$ cat config.mk
export PLATFORM = asap7
export DESIGN_NAME = mem_arbiter
export DESIGN_NICKNAME = d
export VERILOG_FILES = /design/src/rtl/mem_arbiter_pkg.sv /design/src/rtl/mem_arb_prio.sv /design/src/rtl/mem_arbiter.sv
export SDC_FILE = /design/constraint.sdc
export NUM_CORES = 1
export LEC_CHECK = 0
export BUFFER_PORTS_ARGS = -buffer_cell BUFx2_ASAP7_75t_R
export CAP_MARGIN = 20
export CORE_MARGIN = 1
export CORE_UTILIZATION = 52
export CORNER = BC
export DETAILED_ROUTE_END_ITERATION = 10
export GPL_TIMING_DRIVEN = 0
export PLACE_DENSITY = 0.89
export SLEW_MARGIN = 20
export SYNTH_ARGS = -nofsm -noshare
export SYNTH_HDL_FRONTEND = slang
export SYNTH_SLANG_ARGS = --single-unit
$ cat constraint.sdc
# times in ps, capacitances in fF
create_clock -name CLK -period 210 [get_ports CLK]
set_input_delay 31.5 -clock CLK [delete_from_list [all_inputs] [get_ports CLK]]
set_output_delay 31.5 -clock CLK [all_outputs]
set_load 1 [all_outputs]
$ cat src/rtl/mem_arbiter_pkg.sv
// Shared types and constants for the instruction/data memory arbiter.
package mem_arbiter_pkg;

  typedef enum logic [2:0] {
    IDLE,
    CMD_IF,
    WAIT_IF,
    CMD_D,
    WAIT_D,
    DONE
  } state_t;

  localparam int unsigned STARVE_LIMIT_DEFAULT = 4;

  localparam logic [2:0] F3_LB  = 3'b000;
  localparam logic [2:0] F3_LH  = 3'b001;
  localparam logic [2:0] F3_LW  = 3'b010;
  localparam logic [2:0] F3_LBU = 3'b100;
  localparam logic [2:0] F3_LHU = 3'b101;
  localparam logic [2:0] F3_SB  = 3'b000;
  localparam logic [2:0] F3_SH  = 3'b001;
  localparam logic [2:0] F3_SW  = 3'b010;

endpackage

$ cat src/rtl/mem_arb_prio.sv
// Grant selection between fetch and data requesters, with a starvation
// counter that forces a fetch grant after STARVE_LIMIT data grants.
module mem_arb_prio
  import mem_arbiter_pkg::*;
#(
  parameter int unsigned STARVE_LIMIT = STARVE_LIMIT_DEFAULT
) (
  input  logic clk,
  input  logic rst_n,
  input  logic sample,
  input  logic if_req,
  input  logic d_req,
  output logic grant,
  output logic grant_d
);

  logic [2:0] starve_cnt;
  logic       starved;

  assign starved = 32'(starve_cnt) >= STARVE_LIMIT;

  always_comb begin
    grant   = sample && (if_req || d_req);
    grant_d = d_req && !(if_req && starved);
  end

  // Only counts grants that actually leave IDLE; a fetch grant or an idle
  // fetch requester both restart the count.
  always_ff @(posedge clk or negedge rst_n) begin
    if (!rst_n) begin
      starve_cnt <= '0;
    end else if (sample) begin
      if (!if_req || !grant_d) begin
        starve_cnt <= '0;
      end else if (starve_cnt != 3'd7) begin
        starve_cnt <= starve_cnt + 3'd1;
      end
    end
  end

endmodule

$ cat src/rtl/mem_arbiter.sv
// Two-master (fetch/data) arbiter onto a single request/accept/complete
// memory port; one transaction outstanding at a time.
module mem_arbiter
  import mem_arbiter_pkg::*;
#(
  parameter int unsigned STARVE_LIMIT = STARVE_LIMIT_DEFAULT
) (
  input  logic        CLK,
  input  logic        RST,
  input  logic        IF_REQ,
  input  logic [31:0] IF_ADDR,
  output logic        IF_VALID,
  output logic [31:0] IF_RDATA,
  input  logic        D_REQ,
  input  logic        D_WE,
  input  logic [31:0] D_ADDR,
  input  logic [31:0] D_WDATA,
  input  logic [2:0]  D_FUNC3,
  output logic        D_VALID,
  output logic [31:0] D_RDATA,
  output logic        M_REQ,
  output logic        M_WE,
  output logic [31:0] M_ADDR,
  output logic [31:0] M_WDATA,
  output logic [2:0]  M_FUNC3,
  input  logic        M_READY,
  input  logic        M_RVALID,
  input  logic [31:0] M_RDATA,
  output logic        PROTO_ERR
);

  state_t state;
  logic   grant;
  logic   grant_d;

  mem_arb_prio #(
    .STARVE_LIMIT(STARVE_LIMIT)
  ) u_prio (
    .clk    (CLK),
    .rst_n  (RST),
    .sample (state == IDLE),
    .if_req (IF_REQ),
    .d_req  (D_REQ),
    .grant  (grant),
    .grant_d(grant_d)
  );

  always_ff @(posedge CLK or negedge RST) begin
    if (!RST) begin
      state     <= IDLE;
      M_REQ     <= 1'b0;
      M_WE      <= 1'b0;
      M_ADDR    <= '0;
      M_WDATA   <= '0;
      M_FUNC3   <= '0;
      IF_VALID  <= 1'b0;
      D_VALID   <= 1'b0;
      IF_RDATA  <= '0;
      D_RDATA   <= '0;
      PROTO_ERR <= 1'b0;
    end else begin
      IF_VALID <= 1'b0;
      D_VALID  <= 1'b0;
      if (M_RVALID && state != WAIT_IF && state != WAIT_D) begin
        PROTO_ERR <= 1'b1;
      end
      case (state)
        IDLE: begin
          if (grant) begin
            M_REQ <= 1'b1;
            if (grant_d) begin
              state   <= CMD_D;
              M_WE    <= D_WE;
              M_ADDR  <= D_ADDR;
              M_WDATA <= D_WDATA;
              M_FUNC3 <= D_FUNC3;
            end else begin
              state   <= CMD_IF;
              M_WE    <= 1'b0;
              M_ADDR  <= IF_ADDR;
              M_WDATA <= '0;
              M_FUNC3 <= F3_LW;
            end
          end
        end
        CMD_IF: begin
          if (M_READY) begin
            M_REQ <= 1'b0;
            state <= WAIT_IF;
          end
        end
        CMD_D: begin
          if (M_READY) begin
            M_REQ <= 1'b0;
            state <= WAIT_D;
          end
        end
        WAIT_IF: begin
          if (M_RVALID) begin
            IF_RDATA <= M_RDATA;
            IF_VALID <= 1'b1;
            state    <= DONE;
          end
        end
        WAIT_D: begin
          // M_WE still holds the granted command, so stores leave D_RDATA alone
          if (M_RVALID) begin
            if (!M_WE) begin
              D_RDATA <= M_RDATA;
            end
            D_VALID <= 1'b1;
            state   <= DONE;
          end
        end
        DONE:    state <= IDLE;
        default: state <= IDLE;
      endcase
    end
  end

endmodule

Yosys cells after proc, flatten, opt, wreduce, memory -nomap -nowiden
Index checks and enable logic that the tools add are counted.
W data, S select, Z words.
- $add $sub $neg: 1
- bitwise logic cells: 1
- reduce and logical (&&, ||, !) cells: 21
- multiplexer cells: 18
- equal/unequal tests: 12
- order comparisons: 1
- operators with widths (operator ; number):
    $mux W32 ; 2
    $mux W3 ; 7
    $pmux W3 S4 ; 1
    $eq A3 B2 Y1 const B ; 2
    $mux W1 ; 6
    $ne A2 B2 Y1 const B ; 3
    $ne A3 B3 Y1 const B ; 2
    $reduce_and A2 Y1 ; 3
    $reduce_and A3 Y1 ; 2
    $logic_and A1 B1 Y1 ; 5
    $ne A2 B1 Y1 const B ; 2
    $reduce_and A4 Y1 ; 1
    $reduce_bool A2 Y1 ; 2
    $reduce_or A2 Y1 ; 2
    $add A3 B1 Y3 const B ; 1
    $eq A3 B1 Y1 const B ; 1
    $eq A3 B3 Y1 const B ; 1
    $ge A3 B3 Y1 const B ; 1
    $logic_not A1 Y1 ; 3
    $logic_not A3 Y1 ; 1
    $ne A3 B2 Y1 const B ; 1
    $logic_or A1 B1 Y1 ; 2
    $mux W2 ; 1
    $pmux W1 S2 ; 1
    $not A1 Y1 ; 1
- input bits: 138
- logic and storage cells: 66
- register bits: 142

Longest topological paths before layout
Gate-level depths: netlist of run 1.
- word-level depth: 8
- depth in mapped cells: 7
- gate-level depth less buffers: 4

Cells and area by module
From an unflattened synthesis of run 1, not the netlist that was laid out.
- cell total of the unflattened synthesis: 699
- area, all modules: 98.328 um^2
- modules (own cells, without submodules) (module ; seq. area each (um^2) ; area an instance (um^2) ; instances ; cells an instance):
    mem_arbiter ; 52.692 ; 95.951 ; 1 ; 680
    mem_arb_prio ; 1.137 ; 2.377 ; 1 ; 19

Least setup slack after synthesis of run 1
OpenSTA, ideal clock, no wires.
- kind: register -> register
- start point: register state[1]
- end point: register M_WDATA[22]
- stages on the path, launching flop included: 8
- path buffers: 3
- data arrival time: 158.0 ps
- path slack: 37.4 ps
- cells stage by stage: DFFASRHQNx1 -> BUFx6f -> AND3x4 -> OA21x2 -> BUFx6f -> BUFx12f -> AND3x1 -> AO21x2
- cells in the longest elaborated chain, start to end: 3
- ends and longest elaborated chain (item ; RTL line ; source):
    start: declaration ; mem_arbiter.sv:32 ; state_t state;
    start signal: assignment ; mem_arbiter.sv:50 ; state <= IDLE;
    start signal: assignment ; mem_arbiter.sv:72 ; state <= CMD_D;
    start signal: assignment ; mem_arbiter.sv:78 ; state <= CMD_IF;
    $logic_not A3 Y1 * ; mem_arbiter.sv:41, mem_arbiter.sv:67 ;
    $logic_and A1 B1 Y1 ; mem_arb_prio.sv:23 ; grant = sample && (if_req || d_req);
    $reduce_and A2 Y1 (no source line) * ; -- ;
    end signal: assignment ; mem_arbiter.sv:54 ; M_WDATA <= '0;
    end signal: assignment ; mem_arbiter.sv:75 ; M_WDATA <= D_WDATA;
    end signal: assignment ; mem_arbiter.sv:81 ; M_WDATA <= '0;
    end: declaration ; mem_arbiter.sv:24 ; output logic [31:0] M_WDATA,
Every way passes the cells marked *; elsewhere a longest branch is shown, timed or not.
A chain may end at the register's enable or synchronous reset.

Worst setup path in the final report of run 1
- start point: register state[1]
- end point: register M_WDATA[6]
Same word-level chain as after synthesis.

==> impl_summary.log, run 1 <==
INFO  metric crit_arrival = approximately 240 ps
INFO  metric tritoncts = done
INFO  metric netlist_top_cells_count = 143 x INVx1, 142 x DFFASRHQNx1, 74 x AO21x1
INFO  metric layout-drive-gt1-share = 49.5%
INFO  metric floorplan.initialDensity = between 50% and 60%
INFO  metric cap_violations = 0
INFO  metric post_synth_xor_area_fraction = 0.160%
INFO  metric register_area = 53.8 sq um
INFO  metric finalWorstPathRequiredPeriod = 191 ps
INFO  metric ys_dominant_reg_cell = DFFASRHQNx1
INFO  metric via_count_of_the_first_global_routing_pass = 8417
INFO  metric largest_driver_fanout_on_the_critical_path = 10
INFO  metric fp.dieH = between 15 and 20 microns
INFO  metric post-place-cells = ~1200
INFO  metric die_area = 252 sq um
INFO  metric synth_simple_gate_area_share = a little over an eighth
INFO  metric reg2regPathDepth = 7
INFO  metric m2_usage = 26.9%
INFO  metric timing.clock.skew = between 6 and 7 ps
INFO  metric rr_endpoint = M_WDATA[6]
INFO  metric timing.final.max_slew_violations = 0
INFO  metric rrSetupSlack = 19 ps
INFO  metric detailed_route_wire_length_per_cell = 1.86 microns
INFO  metric grt_start_max_net_pins = 63
INFO  metric crit_required = 256 ps
INFO  metric drt_wl_total = 2590 microns
INFO  metric multi_input_area = around 35 sq um
INFO  metric final-instance-count-excl-fill = ~1400
INFO  metric ys_top_cells_by_area = DFFASRHQNx1 54%, OA21x2 7.0%, AO21x1 6.5%
INFO  metric firstDrtPassIters = 4
INFO  metric synth_comb_area_leader = compound AO/OA/AOI/OAI gates
INFO  metric ant_nets_after_route = 0
INFO  metric worstMarginPinSlew = 98.5 ps
INFO  metric postSynthRegisterBits = 142
INFO  metric p_leak = 0.0729 uW
INFO  metric io_pins = 274
INFO  metric rsz0062_at_grt = false
INFO  metric yosys.cell_count.top_type = INVx1
INFO  metric synth.cell_area = 100 sq um
INFO  metric synth_compound_gate_area_share = 21.1%
INFO  metric avgViaCountPerCell = 6.22
INFO  metric clk_path_buf_depth = 2
INFO  metric detailed_place_hpwl = between 1500 and 2000 microns
INFO  metric use_m4 = 6.50%
INFO  metric synth_area_leader_cell = DFFASRHQNx1
INFO  metric grt_util_m3 = 25.2%
INFO  metric vias = between 8000 and 9000
INFO  metric grtUsageTotal = about an eighth
INFO  metric syn_to_final_growth = 45.1%
INFO  metric ys_warn_count = 1
INFO  metric fp-row-count = 51
INFO  metric synth.lib_cells_used.distinct = 28
INFO  metric antenna_cells = 0
INFO  metric clk_transition_reported_paths = 12 ps
INFO  metric status = completed
INFO  metric synth_top_area_share = 53.8%
INFO  metric layer_with_the_highest_usage_after_global_routing = M2
INFO  metric postSynth.asyncResetShare = 100%
INFO  metric hold_viol = 0
INFO  metric clock_latency = 63 ps
INFO  metric grt_remaining_overflow = 0
INFO  metric detailroute.wirelength.m4 = 418 microns
INFO  metric peakVddDrop = 0.0115 V
INFO  metric drc = 0
INFO  metric cts_max_level = 4
INFO  metric worstReg2RegStart = state[1]
INFO  metric die_x = 15.9 microns
INFO  metric timing.setup.critical_path_class = reg2reg
INFO  metric numClockSinks = 142
INFO  metric setup-tns-final = 0 ps
INFO  metric setup_violations = 0
INFO  metric hold_path.class = in2reg
INFO  metric place_congestion = 0.566
INFO  metric whs = 1.44 ps
INFO  metric cts_buffers = 17
INFO  metric fin_crit_sh = 91.2%
INFO  metric layout.filler_cells = 845
INFO  metric wl_m2 = 787 microns
INFO  metric nets = 1411
INFO  metric post_synth_fa_ha_maj_area_fraction = less than 1%
INFO  metric worstSetupStartpointType = flop
INFO  metric wl_m3 = 1240 microns
INFO  metric syn-instance-count = between 600 and 700
INFO  metric syn-mean-instance-area = 0.143 sq um
INFO  metric grt_first_pass_wirelength = 4090 microns
INFO  metric drtIter0Drc = 239
INFO  metric buffer_type_at_the_clock_tree_root = BUFx4
INFO  metric core_area = roughly 190 sq um
INFO  metric place.port_buffers = 272
INFO  metric synth.yosys.seq_area_share = 53.8%
INFO  metric slew-limit-headroom = 69.2%
INFO  metric crit_start = state[1]
INFO  metric cts.repair.resized = 0
INFO  metric max_freq = 5220 MHz
INFO  metric total_power = approximately 5500 uW
INFO  metric timing.critical_path.to = M_WDATA[6]
INFO  metric endpoint_kind = flop
INFO  metric power-per-cell-area = 37600 mW/mm^2
cell usage in the layout, fill, tap and decap left out, types with 16 or more instances in the layout:
master,n
TIEHIx1,142
BUFx10,16
NAND2x1,65
AO21x2,29
DFFASRHQNx1,142
AO21x1,74
OA21x2,69
NOR2x1,34
AND3x1,36
OA211x2,35
INVx1,143
BUFx2,440
power by group:
part | internal [uW] | leakage [uW] | switching [uW] | total [uW]
Combinational | 1390 | 0.0516 | 1080 | 2470
Clock | 588 | 0.00468 | 435 | 1020
Sequential | 1660 | 0.0166 | 309 | 1970
Total | 3640 | 0.0729 | 1830 | 5460
metal layers:
metal	vias to the layer above	part of all wire [%]
M1	3220	-
M5	0	5.3
M4	142	16
M2	4503	30
M3	765	48
M6	0	0
M7	-	0
stage by stage:
step	setup slack (ps)	util, %	area [sq um]
after floorplan	37.4	-	106
after global placement	-1.56	67.8	129
final	18.5	76.3	145
after CTS	21.0	76.3	145
after detailed placement	23.9	68.2	130
after global routing	14.8	76.3	145
cell type report:
type / instances / area share, %
Inverter: 145 / 4.38
Tap cell: 102 / 2.05
Multi-Input combinational cell: 361 / 23.8
Clock inverter: 10 / 0.773
Tie cell: 142 / 4.27
Sequential cell: 142 / 37.0
Clock buffer: 22 / 2.90
Buffer: 50 / 3.64
Timing Repair Buffer: 414 / 21.1
kinds of logic after synthesis:
logic type,after synthesis
AOI/OAI and AO/OA,212
buffers and inverters,195
and+or+nand+nor,147
DFF,142
xor gates and xnor gates,1
adders and majority gates,1
other,1
worst max-delay path, stage by stage, from the launching register on:
cell and delay [ps]:
DFFASRHQNx1 42, BUFx6f 18, AND3x4 25, OA21x2 18, BUFx6f 17, BUFx12f 16
AND3x1 19, AO21x2 13
worst min-delay path by stage:
stage                     startpoint         end  slack [ps]  depth (start not counted)
after CTS                       D_WE        M_WE         0.6                          4
after floorplan                  RST  D_RDATA[0]          15                          0
after detailed placement   PROTO_ERR   PROTO_ERR          37                          1
final                           D_WE        M_WE           1                          4
after global placement     PROTO_ERR   PROTO_ERR          37                          1
after global routing      D_WDATA[4]  M_WDATA[4]        0.06                          4
sequential cells by signal (all words and copies together), names as in the netlist:
name,flops
IF_RDATA,32
PROTO_ERR,1
M_FUNC3,3
M_WDATA,32
D_VALID,1
M_ADDR,32
D_RDATA,32
state,3
u_prio.starve_cnt,3
M_WE,1
M_REQ,1
IF_VALID,1
what timing repair did:
action	CTS	global route
hold buffers	139	1
setup buffers	0	0
hold endpoints to repair	164	1
endpoints found under the setup margin	0	0
(Power assumes the default switching activity.)
==> run 2: changes to the inputs <==
--- a/config.mk
+++ b/config.mk
@@ -12,8 +12,11 @@
 export CORNER = BC
 export DETAILED_ROUTE_END_ITERATION = 10
 export GPL_TIMING_DRIVEN = 0
+export HOLD_SLACK_MARGIN = 15.0
 export PLACE_DENSITY = 0.89
 export SLEW_MARGIN = 20
 export SYNTH_ARGS = -nofsm -noshare
 export SYNTH_HDL_FRONTEND = slang
+export SYNTH_HIERARCHICAL = 1
+export SYNTH_MINIMUM_KEEP_SIZE = 0
 export SYNTH_SLANG_ARGS = --single-unit
==> run 2 against run 1 <==
The flow now finishes with violations (negative setup slack). Clock power about the same. Highest routed layer unchanged. Register-to-register slack got worse by 28 ps. Combinational power rose by 10%. Power rose by 6.7%. Sequential share of layout area shrank 3.7 points. Clock skew shrank 0.79 ps.
==> impl_summary.log, run 2 <==
INFO  metric whs = 17.4 ps (+16.0 ps)
INFO  metric grt_remaining_overflow = 0 (unchanged)
INFO  metric die_x = 15.8 microns (-0.78%)
INFO  metric hold_path.class = in2reg
INFO  metric worst_hold_path.num_cells = 5 (+1)
INFO  metric firstDrtPassIters = 4 (unchanged)
INFO  metric syn-mean-instance-area = 0.141 sq um (-1.8%)
INFO  metric wl_m3 = 1860 microns (+50%)
INFO  metric largest_driver_fanout_on_the_critical_path = 6 (-4)
INFO  metric nets = 1648 (+17%)
INFO  metric detailroute.wirelength.m4 = 677 microns (+62%)
INFO  metric placed_area = 128 sq um (-1.3%)
INFO  metric fp-row-count = 50 (-2.0%)
INFO  metric crit_arrival = 264 ps (+27 ps)
INFO  metric via_count_of_the_first_global_routing_pass = 9254 (+9.9%)
INFO  metric p_leak = 0.0843 uW (+16%)
INFO  metric commonest_non_fill_non_tap_cell_in_the_layout = BUFx2
INFO  metric io_pins = 274 (unchanged)
INFO  metric floorplan.initialDensity = 53.1% (+0.51 points)
INFO  metric timing.final.max_slew_violations = 0 (unchanged)
INFO  metric numClockSinks = 142 (unchanged)
INFO  metric place_congestion = 0.581 (+2.7%)
INFO  metric power-per-cell-area = 36100 mW/mm^2 (-4.1%)
INFO  metric synth_top_area_share = 54.7% (+0.98 points)
INFO  metric syn_to_final_growth = 64.4%
INFO  metric place.port_buffers = 273 (+0.37%)
INFO  metric drt_wl_total = 3700 microns (+43%)
INFO  metric netlist_top_cells_count = 179 x INVx1, 142 x DFFASRHQNx1, 73 x AO21x1
INFO  metric ys_top_cells_by_area = DFFASRHQNx1 55%, INVx1 8.0%, AO21x1 6.5%
INFO  metric ant_nets_after_route = 0 (unchanged)
INFO  metric postSynthRegisterBits = 142 (unchanged)
INFO  metric endpoint_kind = flop
INFO  metric drtIter0Drc = 263 (+10%)
INFO  metric core_area = 185 sq um (-2.7%)
INFO  metric crit_required = 255 ps (about the same)
INFO  metric synth.yosys.seq_area_share = 54.7% (+0.98 points)
INFO  metric layout-drive-gt1-share = 53.2% (+3.7 points)
INFO  metric ys_dominant_reg_cell = DFFASRHQNx1
INFO  metric cts_buffers = 17 (unchanged)
INFO  metric peakVddDrop = 0.0124 V (+8.1%)
INFO  metric clock_latency = 63 ps (about the same)
INFO  metric grt_first_pass_wirelength = 4690 microns (+15%)
INFO  metric timing.setup.critical_path_class = reg2reg
INFO  metric design_area = 162 sq um (+11%)
INFO  metric cap_violations = 0 (unchanged)
INFO  metric postSynth.asyncResetShare = 100% (unchanged)
INFO  metric syn-instance-count = 699 (unchanged)
INFO  metric clk_transition_reported_paths = 12 ps (about the same)
INFO  metric clk_path_buf_depth = 2 (unchanged)
INFO  metric tritoncts = done
INFO  metric status = complete, but fails checks
INFO  metric slew-limit-headroom = 56.4% (-13 points)
INFO  metric final_cell_mix = 661 x BUFx2, 179 x INVx1, 142 x DFFASRHQNx1, 142 x TIEHIx1, 73 x AO21x1
INFO  metric final-instance-count-excl-fill = 1623 (+17%)
INFO  metric drc = 0 (unchanged)
INFO  metric worstMarginPinSlew = 139 ps (+40.9 ps)
INFO  metric hold_viol = 0 (unchanged)
INFO  metric violations = negative setup slack
INFO  metric synth.lib_cells_used.distinct = 29 (+3.6%)
INFO  metric yosys.cell_count.top_type = INVx1
INFO  metric worst_slack = -9.05 ps (-27.6 ps)
INFO  metric detailed_place_hpwl = 1810 microns (-0.19%)
INFO  metric avgViaCountPerCell = 6.60 (+6.1%)
INFO  metric fin_crit_sh = 104% (+13 points)
INFO  metric post-place-cells = 1214 (-0.16%)
INFO  metric rsz0062_at_grt = true
INFO  metric detailed_route_wire_length_per_cell = 2.28 microns (+22%)
INFO  metric die_area = 248 sq um (-1.6%)
INFO  metric fp.dieH = 15.8 microns (-0.78%)
INFO  metric max_freq = 4570 MHz (-13%)
INFO  metric synth_area_leader_cell = DFFASRHQNx1
INFO  metric grt_start_max_net_pins = 64 (+1.6%)
INFO  metric vias = 10710 (+24%)
INFO  metric setup_violations = 19 (+19)
INFO  metric cts_max_level = 4 (unchanged)
INFO  metric reg2regPathDepth = 9 (+2)
INFO  metric grtUsageTotal = 15.0% (+2.4 points)
INFO  metric setup_slack_after_placement = -18.9 ps (-42.8 ps)
INFO  metric antenna_cells = 0 (unchanged)
INFO  metric worstSetupStartpointType = flop
INFO  metric ys_warn_count = 33 (+32)
INFO  metric timing.clock.skew = 5.53 ps (-0.787 ps)
INFO  metric buffer_type_at_the_clock_tree_root = BUFx4
INFO  metric synth.cell_area = 98.3 sq um (-1.8%)
INFO  metric wl_m2 = 972 microns (+24%)
INFO  metric finalWorstPathRequiredPeriod = 219 ps (+27.6 ps)
[run 2: area by class of cell]
class	instances	area, sq um
buffer	40	4.55
clock buffer	22	4.21
clock inverter	10	1.11
fill	583	23.5
inverter	179	7.83
multi-input combinational	335	32.7
sequential	142	53.8
tap	100	2.92
tie	142	6.21
timing repair buffer	653	48.3
[run 2: final timing paths]
| path | start | endpoint | slack (ps) |
|---|---|---|---|
| worst max-delay path | state[1] | M_ADDR[3] | -9 |
| worst min-delay path | M_READY | state[0] | 17 |
| worst max register to register | state[1] | M_ADDR[3] | -9 |
| worst min register to register | PROTO_ERR | PROTO_ERR | 38 |
| max in group asynchronous | RST | M_ADDR[8] | 137 |
| min in group asynchronous | RST | IF_RDATA[21] | 20 |
[run 2: repair_timing]
item | in CTS | in global routing
pin swaps | 1 | 7
hold buffers | 252 | 119
endpoints found under the hold margin | 279 | 72
setup buffers | 6 | 2
resized for setup | 12 | 5
cloned | 0 | 0
setup endpoints to repair | 67 | 66
[run 2: kinds of logic after synthesis]
logic type      share of synthesized area [%]
flops                                    54.7
simple gates                             13.9
other cells                            0.0890
compound gates                           19.0
buf+inv                                  12.1
xor+xnor                                0.163
[run 2: metal layers]
metal  vias to the layer above  track usage (%)  share of wire (%)
M3                        1407             31.6                 50
M7                           -                0                  0
M1                        3640                -                  -
M5                           0             4.17                5.0
M2                        5436             29.7                 26
M4                         227             7.86                 18
M6                           0                0                  0
[run 2: power breakdown]
part           leakage, uW  internal (uW)  total [uW]  switching, uW
clock network      0.00466            587        1040            450
registers           0.0166           1710        2070            358
logic               0.0630           1470        2720           1260
total               0.0843           3760        5830           2070
[run 2: per-stage QoR]
step / total power (uW) / setup TNS [ps] / utilization, %
final: 5830 / -59.1 / 87.3
after global routing: 5950 / -182 / 87.3
after CTS: 5570 / -0.493 / 82.5
after detailed placement: 4280 / -902 / 69.2
after global placement: 4250 / -879 / 68.8
after floorplan: 3490 / -67.3 / -
[run 2: worst max-delay path, stage by stage (launching register included)]
cell and delay, ps:
DFFASRHQNx1 46, BUFx6f 17, AND3x4 16, OA21x2 15, NAND2x2 13, NOR2x2 16, BUFx6f 20, BUFx6f 15
OA211x2 28, AOI21x1 12
